`src/rtl/scsa_pkg.sv`:
```
// rtl/scsa_pkg.sv - shared types and helpers for the SCSA window sequencer
//
// Purpose: window width, sequencer state encoding and the speculative
//          carry helper used to predict each window's carry-in.
// Ports:   none (package).
// Options: SCSA_ERR_DETECT_EN is consumed by scsa_window_sequencer, not here.
package scsa_pkg;

  localparam int WIN_W = 4;

  typedef enum logic [1:0] {
    IDLE = 2'd0,
    RUN  = 2'd1,
    DONE = 2'd2
  } state_e;

  // Carry-out of a window add with no carry-in; used as the guess for the
  // next window's carry-in.
  function automatic logic spec_carry(input logic [WIN_W-1:0] aw,
                                      input logic [WIN_W-1:0] bw);
    logic [WIN_W:0] t;
    t = {1'b0, aw} + {1'b0, bw};
    return t[WIN_W];
  endfunction

endpackage

```
`src/rtl/sum_block.sv`:
```
// rtl/sum_block.sv - 4-bit window adder stage of the SCSA
//
// Purpose: adds one operand window plus a carry-in.
// Ports:
//   A_i      in  4  operand A window
//   B_i      in  4  operand B window
//   Co_iprev in  1  carry-in (speculative in the SCSA)
//   S_i      out 4  window sum
//   Co_i     out 1  window carry-out
module sum_block
  import scsa_pkg::*;
(
  input  logic [WIN_W-1:0] A_i,
  input  logic [WIN_W-1:0] B_i,
  input  logic             Co_iprev,
  output logic [WIN_W-1:0] S_i,
  output logic             Co_i
);

  logic [WIN_W:0] full;

  assign full = {1'b0, A_i} + {1'b0, B_i} + {{WIN_W{1'b0}}, Co_iprev};
  assign S_i  = full[WIN_W-1:0];
  assign Co_i = full[WIN_W];

endmodule

```
`src/rtl/scsa_window_sequencer.sv`:
```
// rtl/scsa_window_sequencer.sv - time-multiplexed SCSA front end
//
// Purpose: accepts an operand pair, walks one 4-bit window per cycle through
//          a single shared sum_block using a speculative carry-in per window,
//          and returns the assembled approximate sum.
// Ports:
//   clk       in  1      clock, rising edge
//   rst_n     in  1      asynchronous active-low reset
//   in_valid  in  1      operand pair valid
//   in_ready  out 1      sequencer idle and able to accept
//   a, b      in  WIDTH  operands
//   out_valid out 1      result valid
//   out_ready in  1      downstream accepts the result
//   sum       out WIDTH  approximate sum
//   cout      out 1      carry-out of the top window
//   busy      out 1      high in RUN or DONE
//   err       out 1      speculation error flag (only with SCSA_ERR_DETECT_EN)
// Options: `define SCSA_ERR_DETECT_EN adds exact-carry tracking and the err port.
module scsa_window_sequencer
  import scsa_pkg::*;
#(
  parameter int WIDTH = 16
) (
  input  logic             clk,
  input  logic             rst_n,
  input  logic             in_valid,
  output logic             in_ready,
  input  logic [WIDTH-1:0] a,
  input  logic [WIDTH-1:0] b,
  output logic             out_valid,
  input  logic             out_ready,
  output logic [WIDTH-1:0] sum,
  output logic             cout,
  output logic             busy
`ifdef SCSA_ERR_DETECT_EN
  ,
  output logic             err
`endif
);

  localparam int NWIN = WIDTH / WIN_W;
  localparam int KW   = (NWIN > 1) ? $clog2(NWIN) : 1;

  state_e           state_q, state_d;
  logic [KW-1:0]    k_q, k_d;
  logic [WIDTH-1:0] a_q, a_d, b_q, b_d, sum_q, sum_d;
  logic             cout_q, cout_d;

  logic [KW+1:0]    win_lsb;
  logic [WIN_W-1:0] aw, bw, ap, bp, s_win;
  logic             spec_c, co_win, last_win;

  // Bit offset of the current window (k * 4).
  assign win_lsb  = {k_q, 2'b00};
  assign aw       = WIN_W'(a_q >> win_lsb);
  assign bw       = WIN_W'(b_q >> win_lsb);
  // Window below the current one; padding with a zero window makes k=0 see
  // 0+0, so its speculative carry is 0 without a special case.
  assign ap       = WIN_W'({a_q, {WIN_W{1'b0}}} >> win_lsb);
  assign bp       = WIN_W'({b_q, {WIN_W{1'b0}}} >> win_lsb);
  assign spec_c   = spec_carry(ap, bp);
  assign last_win = (k_q == KW'(NWIN - 1));

  sum_block u_sum_block (
    .A_i      (aw),
    .B_i      (bw),
    .Co_iprev (spec_c),
    .S_i      (s_win),
    .Co_i     (co_win)
  );

`ifdef SCSA_ERR_DETECT_EN
  logic           err_q, err_d;
  logic           cex_q, cex_d;
  logic [WIN_W:0] exact_sum;

  // True ripple add of the current window, carried from the exact chain.
  assign exact_sum = {1'b0, aw} + {1'b0, bw} + {{WIN_W{1'b0}}, cex_q};
  assign err       = err_q;
`endif

  always_comb begin
    state_d = state_q;
    k_d     = k_q;
    a_d     = a_q;
    b_d     = b_q;
    sum_d   = sum_q;
    cout_d  = cout_q;
`ifdef SCSA_ERR_DETECT_EN
    err_d   = err_q;
    cex_d   = cex_q;
`endif
    case (state_q)
      IDLE: begin
        if (in_valid) begin
          a_d     = a;
          b_d     = b;
          sum_d   = '0;
          k_d     = '0;
`ifdef SCSA_ERR_DETECT_EN
          err_d   = 1'b0;
          cex_d   = 1'b0;
`endif
          state_d = RUN;
        end
      end
      RUN: begin
        sum_d = (sum_q & ~(WIDTH'({WIN_W{1'b1}}) << win_lsb))
              | (WIDTH'(s_win) << win_lsb);
`ifdef SCSA_ERR_DETECT_EN
        err_d = err_q | (spec_c != cex_q)
              | (last_win && (exact_sum[WIN_W] != co_win));
        cex_d = exact_sum[WIN_W];
`endif
        if (last_win) begin
          cout_d  = co_win;
          state_d = DONE;
        end else begin
          k_d = k_q + KW'(1);
        end
      end
      DONE: begin
        if (out_ready) state_d = IDLE;
      end
      default: state_d = IDLE;
    endcase
  end

  always_ff @(posedge clk or negedge rst_n) begin
    if (!rst_n) begin
      state_q <= IDLE;
      k_q     <= '0;
      a_q     <= '0;
      b_q     <= '0;
      sum_q   <= '0;
      cout_q  <= 1'b0;
`ifdef SCSA_ERR_DETECT_EN
      err_q   <= 1'b0;
      cex_q   <= 1'b0;
`endif
    end else begin
      state_q <= state_d;
      k_q     <= k_d;
      a_q     <= a_d;
      b_q     <= b_d;
      sum_q   <= sum_d;
      cout_q  <= cout_d;
`ifdef SCSA_ERR_DETECT_EN
      err_q   <= err_d;
      cex_q   <= cex_d;
`endif
    end
  end

  assign in_ready  = (state_q == IDLE);
  assign out_valid = (state_q == DONE);
  assign busy      = (state_q != IDLE);
  assign sum       = sum_q;
  assign cout      = cout_q;

endmodule

```
`config.mk`:
```
export PLATFORM = asap7
export DESIGN_NAME = scsa_window_sequencer
export DESIGN_NICKNAME = d
export VERILOG_FILES = /design/src/rtl/scsa_pkg.sv /design/src/rtl/sum_block.sv /design/src/rtl/scsa_window_sequencer.sv
export SDC_FILE = /design/constraint.sdc
export NUM_CORES = 1
export LEC_CHECK = 0
export BUFFER_PORTS_ARGS = -buffer_cell BUFx2_ASAP7_75t_R
export CORE_ASPECT_RATIO = 0.8
export CORE_MARGIN = 1
export CORE_UTILIZATION = 45
export CORNER = TC
export DETAILED_ROUTE_END_ITERATION = 10
export GPL_ROUTABILITY_DRIVEN = 1
export PLACE_DENSITY = 0.72
export SLEW_MARGIN = 15
export SYNTH_ARGS = -nofsm -noshare
export SYNTH_HDL_FRONTEND = slang
export SYNTH_SLANG_ARGS = --single-unit
```
`constraint.sdc`:
```
# times in ps, capacitances in fF
create_clock -name clk -period 561 [get_ports clk]
set_clock_uncertainty 5 [all_clocks]
set_input_delay 112.2 -clock clk [delete_from_list [all_inputs] [get_ports clk]]
set_output_delay 112.2 -clock clk [all_outputs]
set_load 2 [all_outputs]
```
==> metrics, run 1 <==
Simple-Gate Fraction of Synth Area=0.1607; Lkg Pwr=31.82 nW; Critical Path End Type=flip-flop; Nets=about 440; register area=~20 µm²; Area Growth Syn to Fin=18.61%; post-synthesis adder-cell area fraction=0.03119; first-pass GRT wire length=~1300 µm; DRT M2 WL=approximately 350 µm; Multi-input gate area=roughly 19 µm²; CTS Sinks=53; Final Max Tran Viols=0; status=complete, no violations; initial core utilization=0.4706; xor and xnor area share after synthesis=0.01576; Max Root-Sink Buffers=2; worst-path maximum fanout=12; vias in the first global route=2712; RSZ-0062 raised after global routing=false; crit path launch type=flip-flop; core footprint=around 90 µm²; Die W=around 13 µm; DRT antenna net count=0; Ys Warns=1; hold_buf cts=0; maximum ir drop on the vdd rail=roughly 0.0065 V; post-synthesis sequential area ratio=0.4722; share of cells above drive strength 1=0.3358; Max Cap Viol=0; # resized after CTS=0; WP data arrival=around 530 ps; largest net degree at the start of global routing=slightly below 60; Final Wtd Congestion=about 0.58; Post-Route WL=slightly below 800 µm; routed length on M3=331 µm; Compound-Gate Fraction of Synth Area=0.2447; CTS H-tree lvls=2; Syn Inst Count=slightly above 300; Hold Crit Class=reg2reg; Root Driver=BUFx4; Critical Path RT=between 500 and 600 ps; design area=50.46 µm²; DRT iter0 DRCs=77; critical path class=reg2reg; DP HPWL=604.2 µm; GRT Total Usage=0.07310; GRT overflow=0; post-route clock period utilization=0.8797; Design Power=0.7593 mW; wire per inst=roughly 1.7 µm; Skew-Pair Late Insertion Delay=approximately 58 ps; Initial DRT Pass Iterations=4; chip height=about 11 µm; Pwr Density=between 15000 and 20000 mW/mm²; FF+latch count, synth=53; Hold Vio Cnt, Final=0; num rows=31; library cells used by synthesis=25; WL M4=roughly 88 µm; IO buf count=55; DR vias=2984; largest family of logic cells by synthesized area=compound AO/OA/AOI/OAI gates; endpoints failing setup=0; Num CTS Buffers=5; fmax=2026 MHz; Ports=56; dpl cell area=about 50 µm²; Worst R2R Setup Slack=a little under 70 ps; CTS tree=done; Fillers=517; Syn Std Cell Area=42.54 µm²; Slew @ Worst Pin=about 230 ps; final antenna diode count=0; setup ws final=around 67 ps; Final TNS setup=0 ps; minimum clock period=just under 500 ps; postcts setup bufs=0; clk slew on worst S/H paths=roughly 28 ps; worst relative slew slack=0.2755; pre-CTS setup slack=between 70 and 80 ps; full die area=approximately 140 µm²; Synth Area per Inst=0.1399 µm²; DR vias/cell=~6.4; Core Util, Final=0.5582; DRC violations left=0
-- where the power goes --
part	switching [mW]	internal (mW)	leakage [nW]	total, mW
Combinational	0.246	0.235	22.1	0.481
Clock	0.0326	0.0238	0.904	0.0565
Sequential	0.0441	0.178	8.84	0.222
Total	0.323	0.436	31.8	0.759
-- cell usage after synthesis --
master        n  area (µm²)
DFFASRHQNx1  53       20.09
OAI22x1       3      0.4374
OR2x2        10      0.8748
NAND2x1      16       1.400
OA22x2        3      0.4374
AND3x1        1     0.08748
AND2x2       21       1.837
XNOR2x1       2      0.3499
BUFx6f        1      0.1458
AO32x1        7      0.8165
OAI21x1      12       1.400
BUFx2        17       1.239
MAJx2         7      0.9185
AO21x2        1      0.1021
NOR2x1       24       2.100
OR4x1         1      0.1021
BUFx4f        1      0.1166
FAx1          2      0.4082
INVx1        38       1.662
XNOR2x2       2      0.3208
TIEHIx1       1     0.04374
OR3x1         5      0.4374
OA21x2        9      0.9185
AO21x1       52       4.549
OA211x2      15       1.750
-- layout by cell type, fill, tap and decap left out, types with 10 or more instances in the layout --
cell	instances
BUFx2	55
NAND2x1	16
INVx1	38
OR2x2	10
TIEHIx1	53
OA211x2	15
DFFASRHQNx1	53
NOR2x1	24
AND2x2	21
OAI21x1	12
AO21x1	52
-- stage by stage --
stage / hold slack, ps / instances
2_1_floorplan: 50.23 / 356
3_3_place_gp: 52.51 / 461
3_5_place_dp: 53.08 / 461
4_1_cts: 52.62 / 467
5_1_grt: 53.21 / 467
6_report: 52.90 / 467
-- cells by family (layout without fill, tap and decap cells) --
family | count (synthesis) | in the layout
adders and majority gates | 9 | 9
DFF | 53 | 53
and+or+nand+nor | 78 | 78
buffers and inverters | 57 | 106
xor gates and xnor gates | 4 | 4
AOI/OAI and AO/OA | 102 | 102
other | 1 | 53
-- sequential cells by signal (all words and copies together) (netlist names) --
name	count
state_q	2
cout	1
sum	16
k_q	2
a_q	16
b_q	16
-- per-layer routing --
metal  up-vias  part of all wire  GRT usage
M7           -                 0          0
M4          30              0.11    0.02473
M1        1147                 -          -
M3         191              0.42     0.1189
M5           0             0.036    0.02250
M2        1616              0.44     0.1959
M6           0                 0          0
-- critical path, stage by stage (launching register included) --
cell and delay (ps):
DFFASRHQNx1 95, INVx1 70, NAND2x1 27, OA22x2 32, MAJx2 26, MAJx2 28
MAJx2 29, INVx1 13, FAx1 18, INVx1 19, FAx1 20, INVx1 21
MAJx2 28, MAJx2 23, OA21x2 20
-- worst paths after layout --
kind / from / endpoint / cells past startpoint
min in group asynchronous: rst_n / sum[2] / 1
max: k_q[0] / cout / 14
min: sum[12] / sum[12] / 1
max reg2reg: k_q[0] / cout / 14
min reg2reg: sum[12] / sum[12] / 1
max in group asynchronous: rst_n / b_q[1] / 1
-- cell type report --
type	instances	area share
Tap cell	62	0.03583
Tie cell	53	0.04594
Clock buffer	6	0.01416
Multi-Input combinational cell	193	0.3814
Sequential cell	53	0.3981
Timing Repair Buffer	62	0.09159
Inverter	38	0.03294
Note: power is estimated with default switching activity, not from simulation.
==> run 2, diff against run 1 <==
Settings changed: ABC_AREA from default to 1, PLACE_DENSITY 0.72 to 0.71.
Clock period 561 ps to 470 ps, I/O delays scaled along.
==> metrics, run 2 <==
Num CTS Buffers=5 (unchanged); CTS Sinks=53 (unchanged); cells along the critical path=BUFx3, NOR2x2, INVx3, OAI22x1, AO21x1, NOR2x1, NOR2x1, NAND2x1, AOI21x1, FAx1, INVx1, FAx1, XOR2x2, AO21x1, OAI21x1; DR vias=3333 (+12%); Max Root-Sink Buffers=2 (unchanged); Syn Std Cell Area=46.95 µm² (+10%); top_reg_cell synth=DFFASRHQNx1; top post-synthesis cells by area=DFFASRHQNx1, NOR2x1, AO21x1; share of the synthesized area in the top cell type=0.4280 (-0.04429); post-synthesis sequential area ratio=0.4280 (-0.04429); core footprint=101.0 µm² (+12%); Initial DRT Pass Iterations=4 (unchanged); IO buf count=55 (unchanged); Lkg Pwr=34.59 nW (+8.7%); Fillers=575 (+11%); Max Cap Viol=0 (unchanged); DRT antenna net count=0 (unchanged); fin cells=536 (+15%); vias in the first global route=3220 (+19%); most frequent cells in the layout=INVx1, NOR2x1, AO21x1, BUFx2; Syn Inst Count=357 (+17%); wire per inst=1.701 µm (about the same); CTS H-tree lvls=2 (unchanged); Worst path max stage delay=78 ps (-18 ps); RSZ-0062 raised after global routing=false; num rows=33 (+6.5%); Final TNS setup=0 ps (unchanged); Ys Warns=1 (unchanged); Ports=56 (unchanged); critical path class=reg2reg; Root Driver=BUFx4; Final Max Tran Viols=0 (unchanged); Hold Crit Class=in2reg; clk slew on worst S/H paths=30 ps (+2 ps); crit path launch type=flip-flop; hold_buf cts=0 (unchanged); share of synthesized registers carrying an async set or reset=1.000 (unchanged); Synth Area per Inst=0.1315 µm² (-6.0%); share of cells above drive strength 1=0.2255 (-0.1103); Area Growth Syn to Fin=18.82%; DR vias/cell=6.218 (-2.7%); full die area=149.4 µm² (+8.5%); final antenna diode count=0 (unchanged); DRT iter0 DRCs=69 (-10%); DP HPWL=714.5 µm (+18%); worst relative slew slack=0.2439 (-0.03159); area leader, netlist=DFFASRHQNx1; placed cells=526 (+14%); Final Wtd Congestion=0.5784 (-0.84%); WL M4=76 µm (-14%); post-route clock period utilization=0.9663 (+0.08655); most common cell after layout, fill and taps aside=INVx1; DRC violations left=0 (unchanged); Post-Route WL=912 µm (+15%); library cells used by synthesis=34 (+36%); Pwr Density=17630 mW/mm² (+17%); largest net degree at the start of global routing=54 (-8.5%); maximum ir drop on the vdd rail=0.003756 V (-42%); routed length on M3=432 µm (+31%); GRT overflow=0 (unchanged); endpoints failing setup=0 (unchanged); chip height=11.14 µm (+4.1%); first-pass GRT wire length=1499 µm (+15%); most frequent cells after synthesis=INVx1, NOR2x1, AO21x1; WP data arrival=489 ps (-41 ps); slowest CP cell=DFFASRHQNx1; worst-path maximum fanout=8 (-4); GRT Total Usage=0.07749 (+0.004385); initial core utilization=0.4647 (-0.005988); fmax=2202 MHz (+8.7%); Slew @ Worst Pin=242.0 ps (+10.11 ps); Critical Path RT=505 ps (-92 ps); Die W=13.42 µm (+4.3%); CTS tree=done; crit-path leading delay family=compound AO/OA/AOI/OAI gates; FF+latch count, synth=53 (unchanged); DRT M2 WL=377 µm (+9.0%); Buf/Inv on CP=3 (-1); Critical Path End Type=flip-flop; Skew-Pair Late Insertion Delay=59 ps (about the same); Hold Vio Cnt, Final=0 (unchanged); minimum clock period=454.2 ps (-39.38 ps); top-count cell post-synth=INVx1; status=complete, no violations; Nets=508 (+14%)
run 2: power breakdown:
part | leakage [nW] | switching (mW) | internal, mW
clock network | 0.938 | 0.0411 | 0.0276
registers | 8.86 | 0.0587 | 0.215
logic | 24.8 | 0.380 | 0.261
run 2: final cells by class:
type / instances / area (µm²) / share of cell area
Tie cell: 53 / 2.318 / 0.04156
Inverter: 68 / 3.164 / 0.05672
Multi-Input combinational cell: 221 / 22.37 / 0.4009
Tap cell: 66 / 1.925 / 0.03450
Timing Repair Buffer: 68 / 5.147 / 0.09226
Sequential cell: 53 / 20.09 / 0.3602
Clock buffer: 6 / 0.6853 / 0.01228
Clock inverter: 1 / 0.08748 / 0.001568
run 2: path summary, 6_finish.rpt:
kind                        start    endpoint  slack [ps]  cells after the start
max                        k_q[0]      sum[6]          16                     15
min                          a[6]      a_q[6]          45                      2
max reg2reg                k_q[0]      sum[6]          16                     15
min reg2reg                sum[2]      sum[2]          54                      1
max in group asynchronous   rst_n     a_q[13]         340                      1
min in group asynchronous   rst_n  state_q[1]          73                      1
run 2: through the flow:
step,util,hold WS [ps],area (µm²),setup slack [ps],total power [mW]
global placement,0.5417,54.88,54.73,19.54,0.9036
CTS,0.5494,45.13,55.51,12.30,0.9794
finish,0.5521,44.89,55.78,15.85,0.9833
global route,0.5521,43.02,55.78,2.574,1.024
floorplan,-,52.28,49.54,-9.031,0.8318
detailed placement,0.5417,55.70,54.73,12.29,0.9121
run 2: per-layer routing:
| metal | share of wire | global-route usage |
|---|---|---|
| M7 | 0 | 0 |
| M5 | 0.029 | 0.01785 |
| M6 | 0 | 0 |
| M3 | 0.47 | 0.1506 |
| M4 | 0.083 | 0.02436 |
| M2 | 0.41 | 0.1864 |
run 2: logic make-up after synthesis:
family	count (synthesis)	synth area share
other	1	0.0009317
AO/OA/AOI/OAI	109	0.2447
XOR/XNOR	2	0.006832
buffers and inverters	82	0.09720
adder cells (fa/ha/maj)	3	0.01149
AND/OR/NAND/NOR	107	0.2109
flip-flops	53	0.4280
run 2: repair_timing:
action	in CTS	in global routing
setup buffers	0	3
setup endpoints to repair	0	7
gates resized for setup	0	1
==> run 3, diff against run 2 <==
Clock period 470 ps to 435 ps, I/O delays scaled along.
==> metrics, run 3 (synthesis results as in run 2) <==
status=complete, no violations; Initial DRT Pass Iterations=4 (unchanged); chip height=11.14 µm (unchanged); maximum ir drop on the vdd rail=0.004127 V (+9.9%); Skew-Pair Late Insertion Delay=60 ps (about the same); Hold Vio Cnt, Final=0 (unchanged); most frequent cells in the layout=INVx1, NOR2x1, AO21x1, BUFx2; first-pass GRT wire length=1511 µm (+0.80%); worst relative slew slack=0.2024 (-0.04147); crit path launch type=flip-flop; IO buf count=55 (unchanged); WP data arrival=466 ps (-22 ps); DRT antenna net count=0 (unchanged); DRT iter0 DRCs=41 (-41%); num rows=33 (unchanged); Final Max Tran Viols=0 (unchanged); Worst R2R Setup Slack=5 ps (-10 ps); Hold Crit Endpoint=a_q[9]; DP HPWL=711.4 µm (-0.43%); most common cell after layout, fill and taps aside=INVx1; share of cells above drive strength 1=0.2592 (+0.03365); Num CTS Buffers=5 (unchanged); minimum clock period=429.6 ps (-24.51 ps); Critical Path RT=472 ps (-33 ps); Final Wtd Congestion=0.5916 (+2.3%); wire per inst=1.653 µm (-2.9%); Die W=13.42 µm (unchanged); critical path class=reg2reg; CTS H-tree lvls=2 (unchanged); clk slew on worst S/H paths=31 ps (about the same); worst-path maximum fanout=8 (unchanged); Root Driver=BUFx4; fmax=2328 MHz (+5.7%); Max Cap Viol=0 (unchanged); CTS Sinks=53 (unchanged); Lkg Pwr=37.33 nW (+7.9%); Max Root-Sink Buffers=2 (unchanged); Nets=527 (+3.7%); RR Startpoint=k_q[0]; post-route clock period utilization=0.9877 (+0.02141); Slew @ Worst Pin=255.2 ps (+13.27 ps); core footprint=101.0 µm² (unchanged); worst hold start=a[9]; DRC violations left=0 (unchanged); final antenna diode count=0 (unchanged); Area Growth Syn to Fin=22.89%; Pwr Density=19240 mW/mm² (+9.1%); endpoints failing setup=0 (unchanged); initial core utilization=0.4647 (unchanged); FF-to-FF path depth=15 (unchanged); full die area=149.4 µm² (unchanged); vias in the first global route=3228 (+0.25%); DR vias/cell=6.011 (-3.3%); Core Util, Final=0.5710 (+0.01890); r2r endpoint=sum[10]; cell count of the worst hold path=2 (unchanged); Critical Path End Type=flip-flop; largest net degree at the start of global routing=54 (unchanged); GRT Total Usage=0.07914 (+0.001648); Hold Crit Class=in2reg; RSZ-0062 raised after global routing=true; Post-Route WL=919 µm (+0.77%); Ports=56 (unchanged); DR vias=3342 (+0.27%); CTS tree=done; hold_buf cts=0 (unchanged); GRT overflow=0 (unchanged); Final TNS setup=0 ps (unchanged)
-- run 3: worst max-delay path, stage by stage (launching register included) --
cell and delay (ps):
DFFASRHQNx1 73, BUFx6f 28, INVx4 9, NOR2x2 18, AO22x1 33, AO21x1 29, NOR2x1 16, NOR2x1 12
NAND2x1 13, AOI21x1 14, FAx1 30, INVx1 23, FAx1 32, XOR2x2 39, AO21x1 26, OAI21x1 9
-- run 3: per-layer routing --
metal | GRT usage | part of all wire | wire (µm)
M2 | 0.1921 | 0.41 | 374
M3 | 0.1455 | 0.47 | 428
M4 | 0.02517 | 0.088 | 81
M5 | 0.02691 | 0.037 | 34
M6 | 0 | 0 | 0
M7 | 0 | 0 | 0
-- run 3: how the worst max path moves through the flow --
stage	from	end	slack (ps)	cells past startpoint
floorplan	k_q[1]	sum[6]	-44	15
global placement	k_q[0]	sum[2]	-0.4	15
detailed placement	k_q[0]	sum[10]	-8	15
CTS	k_q[1]	sum[11]	3	18
global route	k_q[1]	sum[3]	-8	18
finish	k_q[0]	sum[10]	5	15
-- run 3: cell type report --
class                           instances  area (µm²)
Multi-Input combinational cell        221       22.37
Clock inverter                          3      0.2624
Fill cell                             587       43.35
Inverter                               68       3.178
Tap cell                               66       1.925
Timing Repair Buffer                   87       7.042
Clock buffer                            5      0.5103
Sequential cell                        53       20.09
Tie cell                               53       2.318
-- run 3: what timing repair did --
item | 4_1_cts | 5_1_grt
gates resized for setup | 1 | 0
setup buffers | 10 | 6
pin swaps | 4 | 3
endpoints found under the setup margin | 13 | 13
hold endpoints to repair | 0 | 0
-- run 3: report_power, final --
part,internal [mW],total (mW),switching [mW]
combinational,0.320,0.741,0.421
clock,0.0244,0.0738,0.0494
sequential,0.233,0.295,0.0625
-- run 3: per-stage QoR --
step           cells  total power [mW]  instance area (µm²)  worst slack [ps]  hold slack, ps
2_1_floorplan    409            0.8994                49.59            -44.03           52.28
3_3_place_gp     532            0.9960                55.45           -0.4482           55.10
3_5_place_dp     532             1.004                55.45            -8.394           56.98
4_1_cts          550             1.100                57.17             3.479           34.88
5_1_grt          556             1.158                57.69            -8.395           32.29
6_report         556             1.110                57.69             5.357           36.34
